**config.mk**
```make
export PLATFORM = asap7
export DESIGN_NAME = fetch_multi_flat
export DESIGN_NICKNAME = d
export VERILOG_FILES = /design/src/rtl/fetch_multi_if.sv /design/src/rtl/fetch_multi.sv /design/src/flat_wrapper.sv
export SDC_FILE = /design/constraint.sdc
export NUM_CORES = 1
export LEC_CHECK = 0
export ABC_CLOCK_PERIOD_IN_PS = 470
export BUFFER_PORTS_ARGS = -buffer_cell BUFx2_ASAP7_75t_R
export CAP_MARGIN = 20
export CORE_MARGIN = 1
export CORE_UTILIZATION = 44
export CORNER = TC
export DETAILED_ROUTE_END_ITERATION = 10
export PLACE_DENSITY = 0.78
export SYNTH_ARGS = -nofsm -noshare
export SYNTH_HDL_FRONTEND = slang
export SYNTH_SLANG_ARGS = --single-unit
```
**constraint.sdc**
```tcl
# times in ps, capacitances in fF
create_clock -name clk -period 470 [get_ports clk]
set_input_delay 94 -clock clk [delete_from_list [all_inputs] [get_ports clk]]
set_output_delay 94 -clock clk [all_outputs]
set_load 5 [all_outputs]
```
**src/rtl/fetch_multi_if.sv**
```systemverilog
// fetch_multi_if: bundle of every signal between the fetch unit and its
// surroundings (instruction bus, branch predictor, fetch-to-decode FIFO,
// commit-stage redirect, performance counters).
//   master : the fetch unit (drives bus request, FIFO push, jump_wait, perf)
//   slave  : the environment (drives bus ack/data, prediction, FIFO space,
//            redirect)
// Parameters must match those of the fetch_multi instance it is bound to.
interface fetch_multi_if #(
    parameter int ADDR_WIDTH  = 32,
    parameter int INSTR_WIDTH = 32,
    parameter int FETCH_WIDTH = 4
);
    localparam int FREE_W = $clog2(FETCH_WIDTH) + 1;

    // instruction bus
    logic [ADDR_WIDTH-1:0]              bus_addr;
    logic                               bus_read_req;
    logic                               bus_read_ack;
    logic [INSTR_WIDTH*FETCH_WIDTH-1:0] bus_data;
    // branch prediction, valid alongside bus_read_ack
    logic [FETCH_WIDTH-1:0]             bp_taken;
    logic [ADDR_WIDTH-1:0]              bp_target;
    // fetch-to-decode FIFO
    logic [FREE_W-1:0]                  fifo_free;
    logic                               fifo_push;
    logic [FETCH_WIDTH-1:0]             fifo_valid;
    logic [INSTR_WIDTH*FETCH_WIDTH-1:0] fifo_instr;
    logic [ADDR_WIDTH*FETCH_WIDTH-1:0]  fifo_pc;
    logic [FETCH_WIDTH-1:0]             fifo_pred_taken;
    logic                               fifo_exc_misalign;
    // commit-stage redirect
    logic                               redirect_valid;
    logic [ADDR_WIDTH-1:0]              redirect_pc;
    // status and counters
    logic                               jump_wait;
    logic [31:0]                        perf_fetched;
    logic [31:0]                        perf_fifo_stall;

    modport master (
        output bus_addr, bus_read_req,
        input  bus_read_ack, bus_data,
        input  bp_taken, bp_target,
        input  fifo_free,
        output fifo_push, fifo_valid, fifo_instr, fifo_pc, fifo_pred_taken, fifo_exc_misalign,
        input  redirect_valid, redirect_pc,
        output jump_wait, perf_fetched, perf_fifo_stall
    );

    modport slave (
        input  bus_addr, bus_read_req,
        output bus_read_ack, bus_data,
        output bp_taken, bp_target,
        output fifo_free,
        input  fifo_push, fifo_valid, fifo_instr, fifo_pc, fifo_pred_taken, fifo_exc_misalign,
        output redirect_valid, redirect_pc,
        input  jump_wait, perf_fetched, perf_fifo_stall
    );
endinterface

```
**src/rtl/fetch_multi.sv**
```systemverilog
// fetch_multi: block-aligned instruction fetch unit, FETCH_WIDTH slots per
// block (power of two, 1..8).
//
// Fetches one aligned block per bus request, masks slots before the PC's
// start slot, truncates after the first predicted-taken slot or unpredicted
// jalr, and packs the surviving slots into the fetch-to-decode FIFO. A
// misaligned PC produces a single exception-tagged slot and parks the unit
// in JUMP_WAIT. Redirects from commit always win; a request already on the
// bus is drained (its data dropped) before a new one is issued.
//
// Ports:
//   clk  - clock, rising edge
//   rst  - asynchronous reset, active low
//   io   - fetch_multi_if.master: bus request/ack/data, branch prediction,
//          FIFO free count and push outputs, redirect, jump_wait, perf
//
// Optional build macro FETCH_PERF_COUNTER_EN: when defined, perf_fetched
// (slots pushed) and perf_fifo_stall (IDLE cycles starved of FIFO space)
// are live 32-bit wrapping counters; otherwise both read as 0.
module fetch_multi #(
    parameter int                    ADDR_WIDTH  = 32,
    parameter int                    INSTR_WIDTH = 32,
    parameter int                    FETCH_WIDTH = 4,
    parameter logic [ADDR_WIDTH-1:0] RESET_PC    = 32'h80000000
) (
    input logic           clk,
    input logic           rst,
    fetch_multi_if.master io
);
    localparam int LOG_FW   = $clog2(FETCH_WIDTH);
    localparam int OFS      = LOG_FW + 2;
    // wide enough to index 0 .. 2*FETCH_WIDTH-1 (start + output slot)
    localparam int IDX_W    = LOG_FW + 1;
    localparam int PC_BUS_W = ADDR_WIDTH * FETCH_WIDTH;
    localparam logic [ADDR_WIDTH-1:0] BLOCK_MASK  = ~ADDR_WIDTH'((64'd1 << OFS) - 64'd1);
    localparam logic [ADDR_WIDTH-1:0] BLOCK_BYTES = ADDR_WIDTH'(4 * FETCH_WIDTH);
    localparam logic [IDX_W-1:0]      FULL_FREE   = IDX_W'(FETCH_WIDTH);
    localparam logic [IDX_W-1:0]      LAST_SLOT   = IDX_W'(FETCH_WIDTH - 1);
    localparam logic [6:0]            OPC_JALR    = 7'b1100111;

    typedef enum logic [1:0] {IDLE, WAIT_ACK, DRAIN, JUMP_WAIT} state_t;

    state_t                  state_reg, state_next;
    logic [ADDR_WIDTH-1:0]   pc_reg, pc_next;
    logic                    req_reg, req_next;
    logic [ADDR_WIDTH-1:0]   addr_reg, addr_next;

    logic [ADDR_WIDTH-1:0]   base;
    logic [IDX_W-1:0]        start_idx;
    // slot views padded to 2*FETCH_WIDTH entries so start+j never leaves range
    logic [INSTR_WIDTH-1:0]  slot_instr [2*FETCH_WIDTH];
    logic [2*FETCH_WIDTH-1:0] slot_taken;
    logic [FETCH_WIDTH-1:0]  slot_stop;
    logic                    stop_found;
    logic [IDX_W-1:0]        stop_idx;
    logic [IDX_W-1:0]        last_idx;
    logic                    stop_is_taken;
    logic [IDX_W-1:0]        src_idx [FETCH_WIDTH];

    logic [FETCH_WIDTH-1:0]             pk_valid;
    logic [INSTR_WIDTH*FETCH_WIDTH-1:0] pk_instr;
    logic [PC_BUS_W-1:0]                pk_pc;
    logic [FETCH_WIDTH-1:0]             pk_taken;
    logic                               block_push;
    logic                               misalign_push;

    assign base = pc_reg & BLOCK_MASK;

    generate
        if (LOG_FW > 0) begin : g_start
            assign start_idx = {1'b0, pc_reg[OFS-1:2]};
        end else begin : g_start_one
            assign start_idx = '0;
        end
    endgenerate

    genvar gi;
    generate
        for (gi = 0; gi < 2*FETCH_WIDTH; gi++) begin : g_slot
            if (gi < FETCH_WIDTH) begin : g_real
                assign slot_instr[gi] = io.bus_data[gi*INSTR_WIDTH +: INSTR_WIDTH];
                assign slot_taken[gi] = io.bp_taken[gi];
            end else begin : g_pad
                assign slot_instr[gi] = '0;
                assign slot_taken[gi] = 1'b0;
            end
        end

        // a slot ends the block if predicted taken or an unpredicted jalr
        for (gi = 0; gi < FETCH_WIDTH; gi++) begin : g_stop
            assign slot_stop[gi] = slot_taken[gi] | (slot_instr[gi][6:0] == OPC_JALR);
        end
    endgenerate

    // first stopping slot at or after the start slot
    always_comb begin
        stop_found = 1'b0;
        stop_idx   = '0;
        for (int i = 0; i < FETCH_WIDTH; i++) begin
            if (!stop_found && (IDX_W'(i) >= start_idx) && slot_stop[i]) begin
                stop_found = 1'b1;
                stop_idx   = IDX_W'(i);
            end
        end
    end

    assign last_idx      = stop_found ? stop_idx : LAST_SLOT;
    assign stop_is_taken = slot_taken[stop_idx];

    // output slot j carries fetched slot start+j
    generate
        for (gi = 0; gi < FETCH_WIDTH; gi++) begin : g_pack
            assign src_idx[gi]  = start_idx + IDX_W'(gi);
            assign pk_valid[gi] = (src_idx[gi] <= last_idx);
            assign pk_instr[gi*INSTR_WIDTH +: INSTR_WIDTH] = slot_instr[src_idx[gi]];
            assign pk_taken[gi] = pk_valid[gi] & slot_taken[src_idx[gi]];
            assign pk_pc[gi*ADDR_WIDTH +: ADDR_WIDTH] = base + ADDR_WIDTH'({src_idx[gi], 2'b00});
        end
    endgenerate

    always_ff @(posedge clk or negedge rst) begin
        if (!rst) begin
            state_reg <= IDLE;
            pc_reg    <= RESET_PC;
            req_reg   <= 1'b0;
            addr_reg  <= '0;
        end else begin
            state_reg <= state_next;
            pc_reg    <= pc_next;
            req_reg   <= req_next;
            addr_reg  <= addr_next;
        end
    end

    always_comb begin
        state_next    = state_reg;
        pc_next       = pc_reg;
        req_next      = req_reg;
        addr_next     = addr_reg;
        block_push    = 1'b0;
        misalign_push = 1'b0;

        case (state_reg)
            IDLE: begin
                if (io.redirect_valid) begin
                    pc_next = io.redirect_pc;
                end else if (pc_reg[1:0] != 2'b00) begin
                    if (io.fifo_free != '0) begin
                        misalign_push = 1'b1;
                        state_next    = JUMP_WAIT;
                    end
                end else if (io.fifo_free == FULL_FREE) begin
                    // only request with room for a full block, so the ack
                    // cycle can always push
                    req_next   = 1'b1;
                    addr_next  = base;
                    state_next = WAIT_ACK;
                end
            end

            WAIT_ACK: begin
                if (io.redirect_valid) begin
                    pc_next = io.redirect_pc;
                    if (io.bus_read_ack) begin
                        req_next   = 1'b0;
                        state_next = IDLE;
                    end else begin
                        state_next = DRAIN;
                    end
                end else if (io.bus_read_ack) begin
                    req_next   = 1'b0;
                    block_push = 1'b1;
                    if (stop_found && stop_is_taken) begin
                        pc_next    = io.bp_target;
                        state_next = IDLE;
                    end else if (stop_found) begin
                        // unpredicted jalr: target unknown until commit redirects
                        state_next = JUMP_WAIT;
                    end else begin
                        pc_next    = base + BLOCK_BYTES;
                        state_next = IDLE;
                    end
                end
            end

            DRAIN: begin
                if (io.redirect_valid) begin
                    pc_next = io.redirect_pc;
                end
                if (io.bus_read_ack) begin
                    req_next   = 1'b0;
                    state_next = IDLE;
                end
            end

            JUMP_WAIT: begin
                if (io.redirect_valid) begin
                    pc_next    = io.redirect_pc;
                    state_next = IDLE;
                end
            end

            default: state_next = IDLE;
        endcase
    end

    assign io.bus_addr          = addr_reg;
    assign io.bus_read_req      = req_reg;
    assign io.fifo_push         = block_push | misalign_push;
    assign io.fifo_valid        = block_push ? pk_valid :
                                  (misalign_push ? FETCH_WIDTH'(1) : '0);
    assign io.fifo_instr        = block_push ? pk_instr : '0;
    assign io.fifo_pc           = block_push ? pk_pc :
                                  (misalign_push ? PC_BUS_W'(pc_reg) : '0);
    assign io.fifo_pred_taken   = block_push ? pk_taken : '0;
    assign io.fifo_exc_misalign = misalign_push;
    assign io.jump_wait         = (state_reg == JUMP_WAIT);

`ifdef FETCH_PERF_COUNTER_EN
    logic [31:0] fetched_reg;
    logic [31:0] stall_reg;
    logic [FETCH_WIDTH-1:0] push_valid;

    assign push_valid = block_push ? pk_valid :
                        (misalign_push ? FETCH_WIDTH'(1) : '0);

    always_ff @(posedge clk or negedge rst) begin
        if (!rst) begin
            fetched_reg <= '0;
            stall_reg   <= '0;
        end else begin
            if (block_push || misalign_push) begin
                fetched_reg <= fetched_reg + 32'($countones(push_valid));
            end
            if ((state_reg == IDLE) && (io.fifo_free < FULL_FREE) && !io.redirect_valid) begin
                stall_reg <= stall_reg + 32'd1;
            end
        end
    end

    assign io.perf_fetched    = fetched_reg;
    assign io.perf_fifo_stall = stall_reg;
`else
    assign io.perf_fetched    = '0;
    assign io.perf_fifo_stall = '0;
`endif

endmodule

```
**src/flat_wrapper.sv**
```systemverilog
// flat-port wrapper written by rule: the top's interface ports become plain ports
module fetch_multi_flat 
#(
    parameter int                    ADDR_WIDTH  = 32,
    parameter int                    INSTR_WIDTH = 32,
    parameter int                    FETCH_WIDTH = 4,
    parameter logic [ADDR_WIDTH-1:0] RESET_PC    = 32'h80000000
)
  (clk, rst, io_bus_addr, io_bus_read_req, io_bus_read_ack, io_bus_data, io_bp_taken, io_bp_target, io_fifo_free, io_fifo_push, io_fifo_valid, io_fifo_instr, io_fifo_pc, io_fifo_pred_taken, io_fifo_exc_misalign, io_redirect_valid, io_redirect_pc, io_jump_wait, io_perf_fetched, io_perf_fifo_stall);
  fetch_multi_if #(.ADDR_WIDTH(ADDR_WIDTH), .INSTR_WIDTH(INSTR_WIDTH), .FETCH_WIDTH(FETCH_WIDTH)) io_i ();
  input logic clk;
  input logic rst;
  output wire logic [$bits(io_i.bus_addr)-1:0] io_bus_addr;
  output wire logic [$bits(io_i.bus_read_req)-1:0] io_bus_read_req;
  input wire logic [$bits(io_i.bus_read_ack)-1:0] io_bus_read_ack;
  input wire logic [$bits(io_i.bus_data)-1:0] io_bus_data;
  input wire logic [$bits(io_i.bp_taken)-1:0] io_bp_taken;
  input wire logic [$bits(io_i.bp_target)-1:0] io_bp_target;
  input wire logic [$bits(io_i.fifo_free)-1:0] io_fifo_free;
  output wire logic [$bits(io_i.fifo_push)-1:0] io_fifo_push;
  output wire logic [$bits(io_i.fifo_valid)-1:0] io_fifo_valid;
  output wire logic [$bits(io_i.fifo_instr)-1:0] io_fifo_instr;
  output wire logic [$bits(io_i.fifo_pc)-1:0] io_fifo_pc;
  output wire logic [$bits(io_i.fifo_pred_taken)-1:0] io_fifo_pred_taken;
  output wire logic [$bits(io_i.fifo_exc_misalign)-1:0] io_fifo_exc_misalign;
  input wire logic [$bits(io_i.redirect_valid)-1:0] io_redirect_valid;
  input wire logic [$bits(io_i.redirect_pc)-1:0] io_redirect_pc;
  output wire logic [$bits(io_i.jump_wait)-1:0] io_jump_wait;
  output wire logic [$bits(io_i.perf_fetched)-1:0] io_perf_fetched;
  output wire logic [$bits(io_i.perf_fifo_stall)-1:0] io_perf_fifo_stall;
  assign io_bus_addr = io_i.bus_addr;
  assign io_bus_read_req = io_i.bus_read_req;
  assign io_i.bus_read_ack = io_bus_read_ack;
  assign io_i.bus_data = io_bus_data;
  assign io_i.bp_taken = io_bp_taken;
  assign io_i.bp_target = io_bp_target;
  assign io_i.fifo_free = io_fifo_free;
  assign io_fifo_push = io_i.fifo_push;
  assign io_fifo_valid = io_i.fifo_valid;
  assign io_fifo_instr = io_i.fifo_instr;
  assign io_fifo_pc = io_i.fifo_pc;
  assign io_fifo_pred_taken = io_i.fifo_pred_taken;
  assign io_fifo_exc_misalign = io_i.fifo_exc_misalign;
  assign io_i.redirect_valid = io_redirect_valid;
  assign io_i.redirect_pc = io_redirect_pc;
  assign io_jump_wait = io_i.jump_wait;
  assign io_perf_fetched = io_i.perf_fetched;
  assign io_perf_fifo_stall = io_i.perf_fifo_stall;
  fetch_multi #(.ADDR_WIDTH(ADDR_WIDTH), .INSTR_WIDTH(INSTR_WIDTH), .FETCH_WIDTH(FETCH_WIDTH), .RESET_PC(RESET_PC)) u_core (.clk(clk), .rst(rst), .io(io_i));
endmodule
```
**asap7_excerpts/config.mk**
```make
# Some lines of asap7/config.mk
# A value set with ?= is a default, which the design's own settings replace.
export DONT_USE_CELLS          = *x1p*_ASAP7* *xp*_ASAP7*
export DONT_USE_CELLS          += SDF* ICG*
export IO_PLACER_H             ?= M4
export IO_PLACER_V             ?= M5
export PLACE_DENSITY ?= 0.60
export MIN_ROUTING_LAYER       ?= M2
export MIN_CLK_ROUTING_LAYER   ?= M4
export MAX_ROUTING_LAYER       ?= M7
```
**asap7_excerpts/tech.lef**
```lef
# Some lines of asap7/lef/asap7_tech_1x_201209.lef
LAYER M2
  TYPE ROUTING ;
  DIRECTION HORIZONTAL ;
  WIDTH 0.018 ;
  PITCH 0.045 0.036 ;
END M2
LAYER M3
  TYPE ROUTING ;
  DIRECTION VERTICAL ;
  PITCH 0.036 ;
  WIDTH 0.018 ;
END M3
LAYER M4
  TYPE ROUTING ;
  DIRECTION HORIZONTAL ;
  PITCH 0.048 ;
  WIDTH 0.024 ;
END M4
LAYER M5
  TYPE ROUTING ;
  DIRECTION VERTICAL ;
  PITCH 0.048 ;
  WIDTH 0.024 ;
END M5
LAYER M6
  TYPE ROUTING ;
  DIRECTION HORIZONTAL ;
  PITCH 0.064 ;
  WIDTH 0.032 ;
END M6
LAYER M7
  TYPE ROUTING ;
  DIRECTION VERTICAL ;
  PITCH 0.064 ;
  WIDTH 0.032 ;
  TYPE ROUTING ;
  DIRECTION VERTICAL ;
END M7
# Some lines of asap7/lef/asap7sc7p5t_28_R_1x_220121a.lef
SITE asap7sc7p5t
  CLASS CORE ;
  SIZE 0.054 BY 0.270 ;
END asap7sc7p5t
```
**asap7_excerpts/setRC.tcl**
```tcl
# Some lines of asap7/setRC.tcl
# kohm/um and fF/um, for estimates until the routed wires are extracted.
set_layer_rc -layer M2 -resistance 4.62311E-02 -capacitance 1.84542E-01
set_layer_rc -layer M3 -resistance 3.63251E-02 -capacitance 1.53955E-01
set_layer_rc -layer M4 -resistance 2.03083E-02 -capacitance 1.89434E-01
set_layer_rc -layer M5 -resistance 1.93005E-02 -capacitance 1.71593E-01
set_layer_rc -layer M6 -resistance 1.18619E-02 -capacitance 1.76146E-01
set_layer_rc -layer M7 -resistance 1.25311E-02 -capacitance 1.47030E-01
set_wire_rc -signal -resistance 3.23151E-02 -capacitance 1.73323E-01
set_wire_rc -clock -resistance 5.13971E-02 -capacitance 1.44549E-01
```
**asap7_excerpts/cells.lib**
```liberty
/* Parts of the Liberty data used for synthesis and timing (excerpt, values as in the source).
   Cells: for some kinds of gate, the type with the most instances after synthesis (run 1). It also
   covers part of the worst setup path after layout (run 1). Some of that path's arcs have their
   delay table, in full. Of an arc's conditions, only those that set its delay on the path are kept.
   Further tables are examples, with their first few index points only. All files have the units and
   conditions of the first. Other cells, attributes and tables are omitted. */
/* asap7/lib/NLDM/asap7sc7p5t_AO_RVT_TT_nldm_211120.lib.gz */
library (asap7sc7p5t_AO_RVT_TT_nldm_211120) {
  delay_model : table_lookup;
  capacitive_load_unit (1,ff);
  leakage_power_unit : "1pW";
  time_unit : "1ps";
  voltage_unit : "1V";
  nom_temperature : 25;
  nom_voltage : 0.7;
  operating_conditions (PVT_0P7V_25C) {
    process : 1;
    temperature : 25;
    voltage : 0.7;
  }
  cell (AO21x1_ASAP7_75t_R) {
    area : 0.08748;
    leakage_power () {
      value : 121.333;
    }
    pin (Y) {
      direction : output;
      function : "(A1 * A2) + (B)";
      max_capacitance : 46.08;
    }
    pin (A1) {
      direction : input;
      capacitance : 0.556025;
    }
    pin (A2) {
      direction : input;
      capacitance : 0.57002;
    }
    pin (B) {
      direction : input;
      capacitance : 0.570737;
    }
  }
}
/* asap7/lib/NLDM/asap7sc7p5t_INVBUF_RVT_TT_nldm_220122.lib.gz */
library (asap7sc7p5t_INVBUF_RVT_TT_nldm_211120) {
  lu_table_template (delay_template_7x7_x1) {
    variable_1 : input_net_transition;
    variable_2 : total_output_net_capacitance;
  }
  cell (BUFx2_ASAP7_75t_R) {
    area : 0.0729;
    leakage_power () {
      value : 136.426;
    }
    pin (Y) {
      direction : output;
      function : "A";
      max_capacitance : 92.16;
    }
    pin (A) {
      direction : input;
      capacitance : 0.534279;
    }
  }
  cell (BUFx3_ASAP7_75t_R) {
    area : 0.08748;
    pin (Y) {
      direction : output;
      function : "A";
      max_capacitance : 92.16;
      timing () {
        related_pin : "A";
        timing_sense : positive_unate;
        timing_type : combinational;
        cell_fall (delay_template_7x7_x1) {
          index_1 ("5, 10, 20, 40, 80, 160, 320");
          index_2 ("1.44, 2.88, 5.76, 11.52, 23.04, 46.08, 92.16");
          values ( \
            "16.6395, 18.8667, 22.6254, 29.2754, 41.9648, 67.0208, 116.975", \
            "18.3329, 20.5664, 24.3236, 30.9962, 43.6936, 68.7655, 118.733", \
            "22.0225, 24.2364, 27.9728, 34.4761, 47.1618, 72.2073, 122.171", \
            "28.2286, 30.5576, 34.4179, 41.1153, 53.6814, 78.6843, 128.637", \
            "36.802, 39.3076, 43.3931, 50.3196, 63.009, 88.0221, 137.98", \
            "48.5232, 51.374, 55.7983, 62.9923, 75.8811, 100.929, 150.946", \
            "64.3952, 67.6884, 72.6856, 80.5673, 93.6845, 118.575, 168.232" \
          );
        }
      }
    }
    pin (A) {
      direction : input;
      capacitance : 0.62959;
    }
  }
}
/* asap7/lib/NLDM/asap7sc7p5t_OA_RVT_TT_nldm_211120.lib.gz */
library (asap7sc7p5t_OA_RVT_TT_nldm_211120) {
  cell (OA211x2_ASAP7_75t_R) {
    area : 0.11664;
    leakage_power () {
      value : 158.446;
    }
    pin (Y) {
      direction : output;
      function : "(A1 * B * C) + (A2 * B * C)";
      max_capacitance : 92.16;
    }
    pin (A1) {
      direction : input;
      capacitance : 0.488092;
    }
    pin (A2) {
      direction : input;
      capacitance : 0.516908;
    }
    pin (B) {
      direction : input;
      capacitance : 0.393812;
    }
    pin (C) {
      direction : input;
      capacitance : 0.404454;
    }
  }
}
/* asap7/lib/NLDM/asap7sc7p5t_SEQ_RVT_TT_nldm_220123.lib */
library (asap7sc7p5t_SEQ_RVT_TT_nldm_220123) {
  lu_table_template (delay_template_7x7) {
    variable_1 : input_net_transition;
    variable_2 : total_output_net_capacitance;
  }
  cell (DFFASRHQNx1_ASAP7_75t_R) {
    area : 0.37908;
    pin (QN) {
      direction : output;
      function : "IQN";
      max_capacitance : 46.08;
      timing () {
        related_pin : "CLK";
        timing_sense : non_unate;
        timing_type : rising_edge;
        cell_fall (delay_template_7x7) {
          index_1 ("5, 10, 20, 40, 80, 160, 320");
          index_2 ("0.72, 1.44, 2.88, 5.76, 11.52, 23.04, 46.08");
          values ( \
            "52.3163, 58.133, 67.2161, 80.6453, 102.26, 141.037, 216.121", \
            "54.0278, 59.8579, 68.9454, 82.3745, 103.994, 142.767, 217.848", \
            "57.3852, 63.2169, 72.3062, 85.7377, 107.359, 146.133, 221.215", \
            "63.0432, 68.8819, 77.9739, 91.4094, 113.046, 151.79, 226.828", \
            "71.2421, 77.1001, 86.1947, 99.6339, 121.274, 160.028, 235.072", \
            "82.509, 88.3227, 97.4044, 110.844, 132.466, 171.227, 246.26", \
            "97.6352, 103.419, 112.47, 125.896, 147.549, 186.348, 261.403" \
          );
        }
      }
    }
    pin (CLK) {
      direction : input;
      capacitance : 0.462899;
    }
    pin (D) {
      direction : input;
      capacitance : 0.561679;
    }
    pin (RESETN) {
      direction : input;
      capacitance : 0.73979;
    }
    pin (SETN) {
      direction : input;
      capacitance : 1.07945;
    }
    ff (IQN,IQNN) {
      clear : "!SETN";
      clocked_on : "CLK";
      next_state : "!D";
      preset : "!RESETN";
    }
  }
}
/* asap7/lib/NLDM/asap7sc7p5t_SIMPLE_RVT_TT_nldm_211120.lib.gz */
library (asap7sc7p5t_SIMPLE_RVT_TT_nldm_211120) {
  lu_table_template (delay_template_7x7_x1) {
    variable_1 : input_net_transition;
    variable_2 : total_output_net_capacitance;
  }
  power_lut_template (power_template_7x7_x1) {
    variable_1 : input_transition_time;
    variable_2 : total_output_net_capacitance;
  }
  cell (AND2x2_ASAP7_75t_R) {
    area : 0.08748;
    leakage_power () {
      value : 149.786;
    }
    pin (Y) {
      direction : output;
      function : "(A * B)";
      max_capacitance : 92.16;
      internal_power () {
        related_pin : "B";
        rise_power (power_template_7x7_x1) {
          index_1 ("5, 10, 20");
          index_2 ("1.44, 2.88, 5.76");
          values ( \
            "0.175097, 0.183024, 0.191141", \
            "0.171715, 0.179555, 0.187858", \
            "0.165623, 0.170173, 0.177414" \
          );
        }
      }
    }
    pin (A) {
      direction : input;
      capacitance : 0.483326;
    }
    pin (B) {
      direction : input;
      capacitance : 0.526322;
    }
  }
  cell (NAND2x1_ASAP7_75t_R) {
    area : 0.08748;
    leakage_power () {
      value : 91.2355;
    }
    pin (Y) {
      direction : output;
      function : "(!A) + (!B)";
      max_capacitance : 46.08;
    }
    pin (A) {
      direction : input;
      capacitance : 0.990183;
    }
    pin (B) {
      direction : input;
      capacitance : 0.990331;
    }
  }
  cell (XOR2x2_ASAP7_75t_R) {
    area : 0.16038;
    pin (Y) {
      direction : output;
      function : "(A * !B) + (!A * B)";
      max_capacitance : 92.16;
      timing () {
        related_pin : "B";
        timing_sense : negative_unate;
        timing_type : combinational;
        when : "A";
        cell_rise (delay_template_7x7_x1) {
          index_1 ("5, 10, 20, 40, 80, 160, 320");
          index_2 ("1.44, 2.88, 5.76, 11.52, 23.04, 46.08, 92.16");
          values ( \
            "32.5345, 36.3248, 42.84, 54.7157, 77.7193, 123.356, 214.509", \
            "34.2749, 38.0655, 44.5554, 56.4433, 79.4343, 125.095, 216.234", \
            "37.7394, 41.5295, 48.0387, 59.902, 82.9035, 128.555, 219.702", \
            "43.6157, 47.4716, 53.9766, 65.8144, 88.7999, 134.452, 225.6", \
            "52.0016, 55.7896, 62.2897, 74.1808, 97.1982, 142.854, 233.986", \
            "63.9462, 67.7605, 74.2719, 86.1931, 109.219, 154.952, 246.014", \
            "81.2097, 85.0174, 91.5746, 103.507, 126.559, 172.199, 263.328" \
          );
        }
      }
    }
    pin (A) {
      direction : input;
      capacitance : 0.920837;
    }
    pin (B) {
      direction : input;
      capacitance : 0.972031;
    }
  }
}
```
# Cells and area after synthesis (run 1), for the excerpt's cell types
# cell count area_um2
set synth_cells_by_type {}
lappend synth_cells_by_type {BUFx2 206 15.017}
lappend synth_cells_by_type {AND2x2 181 15.834}
lappend synth_cells_by_type {AO21x1 135 11.810}
lappend synth_cells_by_type {OA211x2 95 11.081}
lappend synth_cells_by_type {NAND2x1 86 7.523}
lappend synth_cells_by_type {DFFASRHQNx1 63 23.882}
lappend synth_cells_by_type {XOR2x2 14 2.245}
lappend synth_cells_by_type {BUFx3 6 0.525}
lappend synth_cells_by_type {{types not in the excerpt (29)} 511 49.237}
lappend synth_cells_by_type {total 1297 137.154}

# Worst setup path after layout (run 1), arc by arc
# Loads are pin plus wire capacitance. Wire resistance can move a delay away from a plain table lookup.
dict set report layout_launch {
  kind {register to output}
  launch_clock_arrival_ps 64.9
}
# cell arc edge_in_out wire_delay_in_ps in_slew_ps fanout output_load_fF arc_delay_ps t_out_ps
set layout_path_arcs {}
lappend layout_path_arcs {DFFASRHQNx1 {CLK to QN} {rise to fall} 0.0 23.8 3 1.91 67.2 132.1}
lappend layout_path_arcs {BUFx3 {A to Y} {fall to fall} 0.1 31.7 2 1.55 25.8 158.0}
lappend layout_path_arcs {OR4x1 {B to Y} {fall to fall} 0.2 9.0 2 1.71 40.4 198.6}
lappend layout_path_arcs {OR4x1 {C to Y} {fall to fall} 0.2 21.5 2 2.18 46.7 245.5}
lappend layout_path_arcs {BUFx3 {A to Y} {fall to fall} 0.1 25.0 2 2.54 25.2 270.8}
lappend layout_path_arcs {OR4x1 {A to Y} {fall to fall} 0.4 11.1 4 3.35 45.1 316.3}
lappend layout_path_arcs {OR3x1 {A to Y} {fall to fall} 0.5 34.4 2 2.01 39.5 356.2}
lappend layout_path_arcs {XOR2x2 {B to Y} {fall to rise} 0.2 21.5 1 0.64 36.1 392.5}
lappend layout_path_arcs {AND2x2 {B to Y} {rise to rise} 0.0 10.6 1 1.22 20.7 413.2}
lappend layout_path_arcs {BUFx6f {A to Y} {rise to rise} 0.0 12.6 1 5.20 19.0 432.3}
dict set report layout_path_end {
  arrival_time_ps 432.7
  required_time_ps 376.0
  setup_slack_ps -56.7
}

==> results of run 1 <==
==> placed cells by master, fill, tap and decap left out, types with 3 or more instances in the layout <==
cell,count
BUFx10,3
AO21x1,135
XOR2x2,14
OA211x2,95
OAI21x1,47
XNOR2x2,3
NAND2x1,86
OR3x2,4
BUFx6f,65
BUFx3,126
OR2x6,5
OR4x1,17
AO32x1,5
DFFASRHQNx1,63
BUFx12f,3
TIEHIx1,63
AO221x1,27
OR2x2,51
OR5x1,8
OR3x1,32
BUFx2,429
AND2x4,4
NOR2x1,70
AND3x1,83
OA21x2,37
TIELOx1,74
BUFx4,9
INVx1,54
AND2x2,177
AO22x1,33
AND4x1,9
==> power groups by stage <==
| stage | combinational [mW] | clock, mW | sequential [mW] |
|---|---|---|---|
| 2_1_floorplan | 0.987 | 0 | 0.261 |
| 3_3_place_gp | 1.18 | 0 | 0.274 |
| 3_5_place_dp | 1.19 | 0 | 0.275 |
| 4_1_cts | 1.21 | 0.125 | 0.269 |
| 5_1_grt | 1.28 | 0.130 | 0.271 |
| 6_report | 1.24 | 0.123 | 0.268 |
==> what timing repair did <==
action,CTS,global route
pin swaps,59,38
resized for setup,155,54
endpoints found under the setup margin,97,170
hold buffers,0,0
endpoints found under the hold margin,0,0
setup buffers,36,22
==> layout make-up <==
cell class / instances / area (sq um) / share of cell area [%]
timing repair buffer: 626 / 53.10 / 28.47
inverter: 57 / 2.566 / 1.376
tie: 137 / 5.992 / 3.213
tap: 130 / 3.791 / 2.033
multi-input combinational: 958 / 95.44 / 51.18
clock inverter: 2 / 0.1458 / 0.07818
clock buffer: 13 / 1.575 / 0.8443
sequential: 63 / 23.88 / 12.81
==> critical path, delay by kind of cell, from the launching register on <==
family | cells | cell delay [ps]
XOR/XNOR | 1 | 36
buffers and inverters | 3 | 70
flip-flops | 1 | 67
AND/OR/NAND/NOR | 5 | 192
==> through the flow <==
| stage | hold slack [ps] | power (mW) | TNS, ps |
|---|---|---|---|
| 2_1_floorplan | 55.13 | 1.249 | -54.89 |
| 3_5_place_dp | 59.39 | 1.461 | 0 |
| 5_1_grt | 48.76 | 1.684 | -1873 |
| 4_1_cts | 50.44 | 1.604 | -1444 |
| 6_report | 53.29 | 1.633 | -1297 |
| 3_3_place_gp | 57.48 | 1.450 | 0 |
==> worst max path at each step <==
| stage | end | depth (start not counted) | slack, ps |
|---|---|---|---|
| floorplan | io_fifo_pc[61] | 8 | -11 |
| detailed placement | io_fifo_pc[93] | 8 | 2 |
| CTS | io_fifo_pc[63] | 9 | -56 |
| global placement | io_fifo_pc[93] | 8 | 4 |
| global route | io_fifo_pc[63] | 9 | -66 |
| finish | io_fifo_pc[127] | 9 | -57 |
==> cells by family after synthesis <==
logic type | after synthesis | synth area share (%)
AND/OR/NAND/NOR | 553 | 35.86
other | 2 | 0.06378
XOR/XNOR | 17 | 1.988
buffers and inverters | 274 | 13.65
flip-flops | 63 | 17.41
AO/OA/AOI/OAI | 388 | 31.03
==> layer usage <==
layer  part of all wire [%]  vias to the layer above
M3                       49                     1589
M5                      6.3                        0
M7                        0                        -
M4                       17                      364
M1                        -                     5384
M6                        0                        0
M2                       28                     7668
==> impl_metrics.toml, run 1 <==
[worst_setup_path]
crit_top_cell = "OR4x1"
r2r_setup_slack_ps = 39
crit_path_cell_trace = "BUFx3 > OR4x1 > OR4x1 > BUFx3 > OR4x1 > OR3x1 > XOR2x2 > AND2x2 > BUFx6f"
r2r_end = "u_core.pc_reg[31]"
slowest_delay_ps = 67
endpoint_kind = "output pin"
cp_max_fo = 4
worstPathRequired_ps = 376
critical_path_class = "register to output pin"
r2r_start = "u_core.pc_reg[18]"
cp.arrival_ps = 433
critPathLaunch = "u_core.pc_reg[18]"
worstRegToRegCells = 12
critPathSlowestCell = "DFFASRHQNx1"
critPathLaunchType = "register"

[logic_synthesis]
syn_area_sq_um = 137.2
syn_avg_cell_area_sq_um = 0.1057
netlist_instances = 1297
synthArstFlopShare_pct = 100.0
synth_flop_cell = "DFFASRHQNx1"
yosysSeqAreaShare_pct = 17.41
yosys_warnings = 1
synth.top_cells.by_area = "DFFASRHQNx1, AND2x2, BUFx2"
synth_seq_cells = 63
yosysTopAreaCellShare_pct = 17.41
post-synth-top-count-cell = "BUFx2"
yosys-top-cells-count = "BUFx2, AND2x2, AO21x1"
ys_types = 37
yosys.area.top_type = "DFFASRHQNx1"

[timing]
clock.fmax_mhz = 1898
setup_viol = 54
finalCritPeriodShare_pct = 112.1
rsz0062_at_grt = "true"
slew_violations = 0
setup_ws_ps = -56.74
min_period_ps = 526.7
finClkSkew_ps = 4.434
tightestPinTransition_ps = 167.8
max_slew_margin_pct = 47.57
hold_viol_final = 0

[cts]
clock-sinks = 63
clkTransAtPathRegs_ps = 24
cts_tree = "built"
root_buffer = "BUFx4"
cts_buffers = 9
cts_max_path_buffers = 2
worstSkewPairLatency_ps = 65
cts_htree_levels = 3

[final_layout]
finish.utilization_pct = 60.36
drive_gt1_share_pct = 56.09
n_fill_cell = 1677
largest_reg_flops = 32
fin_cells = 1986
syn_to_final_growth_pct = 35.97
fin_area_sq_um = 186.5
num_antenna_cells = 0
num-nets-final = 2055

[power]
p_int_uw = 827.6
p_leak_nw = 188.2
switchingPower_uw = 805.6
comb_power_share_pct = 76.0
switching_share_pct = 49.32
pwr-share-clk_pct = 7.6
seqPwrFrac_pct = 16.4
powerDensity_mw_per_mm2 = 8759
ir_drop_mv = 3.189

[die]
coreArea_sq_um = 309.0
dieArea_sq_um = 386.3
fp-row-count = 65
die_x_um = 19.66
die_y_um = 19.66
initial_core_util_pct = 44.39
ios = 567

[worst_hold_path]
holdPathStages = 2
min_to = "u_core.pc_reg[17]"
min_from = "io_redirect_pc[17]"
hp-class = "input pin to register"

[placed_design]
place.port_buffers = 492
dp_cells = 1918
dp_hpwl_mm = 4.048
dpl_cell_area_sq_um = 174.6
place.gp.congestion = 0.6134
pre_cts_ws_ps = 1.691

[detailed_routing]
ant_nets = 0
routed_via_density = 7.555
dr.pass1.iters = 4
wl_m3_mm = 2.555
dr_total_vias = 15010
first_iter_violations = 396
drc = 0
wl_m2_mm = 1.450
wl_per_cell_um = 2.635
wl_m4_um = 898
routed_wl_mm = 5.234

[global_route]
grt_max_degree = 121
track_usage_pct = 15.58
use_m3_pct = 32.84
grt_busiest_layer = "M3"
grt.m2_usage_pct = 28.04
overflow = 0
use_m4_pct = 9.354
grt_pass1_wl_mm = 7.571
first_global_vias = 13660

[outcome]
status = "complete, but fails checks"
failed_checks = "setup timing"

[job]
drv_cap = 0
No activity file was read; power rests on OpenSTA's default activity.
==> run 2, diff against run 1 <==
--- a/config.mk
+++ b/config.mk
@@ -13,6 +13,7 @@
 export CORNER = TC
 export DETAILED_ROUTE_END_ITERATION = 10
 export PLACE_DENSITY = 0.78
+export SETUP_SLACK_MARGIN = 20.0
 export SYNTH_ARGS = -nofsm -noshare
 export SYNTH_HDL_FRONTEND = slang
 export SYNTH_SLANG_ARGS = --single-unit
==> run 2 against run 1 <==
Effect of this change: the run still ends with setup timing unresolved; design area increased by 2.4%; die area unchanged; global-route usage decreased by 0.095 points; clock power decreased by 3%.
==> impl_metrics.toml, run 2 (synthesis gave the netlist of run 1 again) <==
[cts]
cts_buffers = 9
cts_htree_levels = 3
cts_tree = "built"
cts_max_path_buffers = 2
clkTransAtPathRegs_ps = 24
root_buffer = "BUFx4"
worstSkewPairLatency_ps = 65
clock-sinks = 63

[die]
initial_core_util_pct = 44.39
fp-row-count = 65
die_y_um = 19.66
die_x_um = 19.66
ios = 567
dieArea_sq_um = 386.3
coreArea_sq_um = 309.0

[placed_design]
place.port_buffers = 492
dp_hpwl_mm = 4.030
place.gp.congestion = 0.6180
dp_cells = 1914

[timing]
min_period_ps = 520.3
max_slew_margin_pct = 36.68
finClkSkew_ps = 4.610
clock.fmax_mhz = 1922
setup_ws_ps = -50.33
hold_viol_final = 0
setup_viol = 54
finalCritPeriodShare_pct = 110.7
tightestPinTransition_ps = 202.6
slew_violations = 0
rsz0062_at_grt = "true"

[power]
p_int_uw = 853.0
switchingPower_uw = 820.4
switching_share_pct = 49.02
comb_power_share_pct = 77.0
pwr-share-clk_pct = 7.1
p_total_mw = 1.674
seqPwrFrac_pct = 15.8
p_leak_nw = 198.5
powerDensity_mw_per_mm2 = 8766
ir_drop_mv = 2.690

[detailed_routing]
wl_per_cell_um = 2.628
routed_wl_mm = 5.285
drc = 0
first_iter_violations = 457
ant_nets = 0
routed_via_density = 7.472
dr.pass1.iters = 4
dr_total_vias = 15030

[job]
drv_cap = 0

[final_layout]
seq_area_sq_um = 23.88
fin_cells = 2011
drive_gt1_share_pct = 57.15
num_antenna_cells = 0
n_fill_cell = 1646
syn_to_final_growth_pct = 39.19
num-nets-final = 2080
finish.utilization_pct = 61.79
largest_reg_flops = 32
final_common_cell = "BUFx2"
multi_input_area_sq_um = 95.81
layout_common_cells = "BUFx2, AND2x2, BUFx3"

[outcome]
failed_checks = "setup timing"
status = "complete, but fails checks"

[global_route]
first_global_vias = 13470
grt_pass1_wl_mm = 7.488
overflow = 0
grt_max_degree = 92
track_usage_pct = 15.48

[worst_setup_path]
critPathLaunchType = "register"
endpoint_kind = "output pin"
cp.arrival_ps = 426
r2r_setup_slack_ps = 28
critical_path_class = "register to output pin"
cp_max_fo = 3
worstPathRequired_ps = 376

[worst_hold_path]
hp-class = "input pin to register"
## run 2: cell types whose count changed in the layout (fill, tap and decap cells not counted), sizes merged
cell	before	now
INV	59	61
BUF	639	662
## run 2: power groups by stage
stage                     clock (mW)  combinational (mW)  sequential, mW
after detailed placement           0                1.19           0.275
final                          0.119                1.29           0.265
after global placement             0                1.18           0.273
after CTS                      0.119                1.23           0.265
after floorplan                    0               0.988           0.261
after global routing           0.125                1.33           0.268
## run 2: critical path: stages, from the launching register on
cell	delay, ps
DFFASRHQNx1	63
BUFx3	23
OR3x1	37
OR3x2	41
OR5x1	51
OR3x1	42
OR3x1	41
NAND2x1	14
OA211x2	29
BUFx6f	20
## run 2: path summary, 6_finish.rpt
check,startpoint,end,cells after the start
worst min-delay path,io_redirect_pc[6],u_core.pc_reg[6],2
max in group asynchronous,rst,u_core.io.bus_addr[10],2
worst max register to register,u_core.pc_reg[3],u_core.pc_reg[24],10
worst max-delay path,u_core.pc_reg[4],io_fifo_pc[89],9
worst min register to register,u_core.io.bus_read_req,u_core.io.bus_read_req,1
min in group asynchronous,rst,u_core.io.bus_addr[14],1
## run 2: per-stage QoR
stage / hold WS [ps] / area (sq um) / worst slack (ps) / setup TNS [ps]
4_1_cts: 51.27 / 185.1 / -48.82 / -1437
3_3_place_gp: 57.34 / 174.4 / 6.678 / 0
3_5_place_dp: 58.95 / 174.4 / 4.543 / 0
5_1_grt: 48.58 / 190.9 / -61.47 / -2320
2_1_floorplan: 55.13 / 143.7 / -10.59 / -54.60
6_report: 53.10 / 190.9 / -50.33 / -1718
## run 2: metal layers
layer | GRT usage (%) | part of all wire, % | wire (um)
M6 | 0.06571 | 0 | 0
M3 | 32.53 | 49 | 2600
M2 | 28.82 | 27 | 1438
M7 | 0.1171 | 0 | 0
M4 | 8.704 | 18 | 944
M5 | 5.268 | 5.7 | 300
## run 2: what timing repair did
action	CTS	global route
hold buffers	0	0
setup buffers	46	33
pin swaps	76	58
setup endpoints to repair	242	219
gates cloned	0	3
gates resized for setup	184	77
## run 2: area by class of cell
type / count / share of cell area, %
timing repair buffer: 651 / 29.94
inverter: 57 / 1.375
clock inverter: 4 / 0.1757
clock buffer: 11 / 0.6950
tap: 130 / 1.986
multi-input combinational: 958 / 50.18
sequential: 63 / 12.51
tie: 137 / 3.139
==> run 3, diff against run 2 <==
--- a/config.mk
+++ b/config.mk
@@ -5,11 +5,12 @@
 export SDC_FILE = /design/constraint.sdc
 export NUM_CORES = 1
 export LEC_CHECK = 0
+export ABC_AREA = 1
 export ABC_CLOCK_PERIOD_IN_PS = 470
 export BUFFER_PORTS_ARGS = -buffer_cell BUFx2_ASAP7_75t_R
 export CAP_MARGIN = 20
 export CORE_MARGIN = 1
-export CORE_UTILIZATION = 44
+export CORE_UTILIZATION = 45
 export CORNER = TC
 export DETAILED_ROUTE_END_ITERATION = 10
 export PLACE_DENSITY = 0.78
==> run 3 against run 2 <==
Effect of this change: the run still ends with setup timing unresolved; non-clock buffer count grew 35; clock power grew 12%; design area grew 11%; clock-buffer cell count rose by 3; clock skew grew 0.44 ps; global-route usage up 0.72 points; final cell count rose by 11%; synthesized cell count up 12%; wire length up 16%; critical path depth is 3 higher; die area is 4.7% higher.
==> impl_metrics.toml, run 3 <==
[outcome]
status = "complete, but fails checks"
failed_checks = "setup timing"

[logic_synthesis]
syn_avg_cell_area_sq_um = 0.1016
yosys.area.top_type = "DFFASRHQNx1"
yosys-top-cells-count = "BUFx2, AND2x2, INVx1"
post-synth-top-count-cell = "BUFx2"
yosysSeqAreaShare_pct = 16.18
netlist_instances = 1452
synthArstFlopShare_pct = 100.0
synth_seq_cells = 63
synth_flop_cell = "DFFASRHQNx1"
synth.top_cells.by_area = "DFFASRHQNx1, AND2x2, BUFx2"
ys_types = 30
yosys_warnings = 1
syn_area_sq_um = 147.6
yosysTopAreaCellShare_pct = 16.18

[placed_design]
dp_hpwl_mm = 4.331
dp_cells = 2088
place.gp.congestion = 0.6415
place.port_buffers = 492

[power]
p_total_mw = 2.095
powerDensity_mw_per_mm2 = 9846
ir_drop_mv = 3.987
p_leak_nw = 222.4

[global_route]
overflow = 0
grt_pass1_wl_mm = 8.275
track_usage_pct = 16.20
first_global_vias = 14730
grt_max_degree = 117

[cts]
cts_htree_levels = 3
root_buffer = "BUFx4"
clkTransAtPathRegs_ps = 23
cts_tree = "built"
worstSkewPairLatency_ps = 65
cts_buffers = 9
clock-sinks = 63
hold_buffers = 0
cts_max_path_buffers = 2

[die]
fp-row-count = 66
dieArea_sq_um = 404.4
die_y_um = 20.11
ios = 567
coreArea_sq_um = 321.4
initial_core_util_pct = 45.92
die_x_um = 20.11

[timing]
setup_ws_ps = -17.37
max_slew_margin_pct = 45.08
hold_viol_final = 0
fin_setup_tns_ps = -214.5
finClkSkew_ps = 5.046
rsz0062_at_grt = "true"
tightestPinTransition_ps = 175.7
setup_viol = 32
slew_violations = 0
min_period_ps = 487.4
worst_hold_slack_ps = 55.46
clock.fmax_mhz = 2052
finalCritPeriodShare_pct = 103.7

[detailed_routing]
routed_via_density = 7.614
dr.pass1.iters = 4
wl_per_cell_um = 2.751
drc = 0
first_iter_violations = 418
ant_nets = 0
routed_wl_mm = 6.145
dr_total_vias = 17010

[worst_setup_path]
critical_path_class = "register to output pin"
critPathLaunchType = "register"
cp_num_buf_inv = 3
critPathSlowestCell = "DFFASRHQNx1"
cp.arrival_ps = 393
cp_top_family = "simple AND/OR/NAND/NOR gates"
endpoint_kind = "output pin"
cp_max_fo = 4
crit_path_cell_trace = "INVx2 > NAND2x2 > OR3x2 > NOR2x2 > AND2x4 > NAND2x2 > NOR2x1 > AND2x2 > INVx2 > AO21x1 > NOR2x1 > BUFx3"
slowest_delay_ps = 69
worstPathRequired_ps = 376

[final_layout]
num-nets-final = 2301
layout_common_cells = "BUFx2, BUFx3, AO21x1"
n_fill_cell = 1614
fin_cells = 2234
largest_reg_flops = 32
num_antenna_cells = 0
syn_to_final_growth_pct = 44.17
drive_gt1_share_pct = 50.52
finish.utilization_pct = 66.20
final_common_cell = "BUFx2"

[worst_hold_path]
hp-class = "input pin to register"

[job]
drv_cap = 0
run 3: logic make-up after synthesis:
logic type                after synthesis  share of synthesized area (%)
and+or+nand+nor                       580                          35.27
AOI/OAI and AO/OA                     454                          32.84
buffers and inverters                 339                          14.13
DFF                                    63                          16.18
xor gates and xnor gates               14                          1.521
other                                   2                        0.05928
run 3: worst paths after layout:
kind	start	end	slack (ps)	depth (start not counted)
min in group asynchronous	rst	u_core.io.bus_addr[26]	57	1
setup reg to reg	u_core.pc_reg[2]	u_core.pc_reg[10]	39	15
hold / removal	io_redirect_valid	u_core.state_reg[1]	55	3
setup / recovery	u_core.pc_reg[8]	io_fifo_pc[57]	-17	12
hold reg to reg	u_core.io.bus_read_req	u_core.io.bus_read_req	71	2
max in group asynchronous	rst	u_core.pc_reg[16]	308	2
run 3: stage by stage:
step                worst slack [ps]  instance area (sq um)
floorplan                      14.46                  153.7
global placement               19.35                  185.9
detailed placement             16.65                  185.9
CTS                           -2.176                  200.1
global route                  -25.48                  212.8
finish                        -17.37                  212.8
run 3: cell type report:
cell class                 instances  area, sq um  share of cell area [%]
inverter                         153        7.319                   3.440
timing repair buffer             686        62.14                   29.21
multi-input combinational       1048        107.7                   50.63
tap                              132        3.849                   1.809
clock buffer                      14        1.779                  0.8360
clock inverter                     1      0.08748                 0.04112
sequential                        63        23.88                   11.22
tie                              137        5.992                   2.816
run 3: where the power goes:
| part | internal (mW) | switching, mW |
|---|---|---|
| Sequential | 0.264 | 0.0661 |
| Clock | 0.0710 | 0.0615 |
| Combinational | 0.680 | 0.952 |
| Total | 1.02 | 1.08 |
run 3: worst min-delay path: cells and delay by family:
family	cells	cell delay, ps
AOI/OAI and AO/OA	2	22
buffers and inverters	1	20
run 3: timing repair:
action                                  in CTS  in global routing
gates resized for setup                    156                227
setup buffers                               80                 44
gates cloned                                 0                  7
endpoints found under the setup margin     197                214
pin swaps                                   59                 54
run 3: layer usage:
| metal | share of wire, % | routed length, um | up-vias | GRT usage (%) |
|---|---|---|---|---|
| M2 | 30 | 1869 | 8627 | 36.61 |
| M3 | 45 | 2746 | 1999 | 30.24 |
| M1 | - | - | 5888 | - |
| M7 | 0 | 0 | - | 0 |
| M4 | 17 | 1051 | 489 | 5.954 |
| M5 | 7.8 | 477 | 6 | 6.790 |
| M6 | 0.016 | 1 | 0 | 0 |
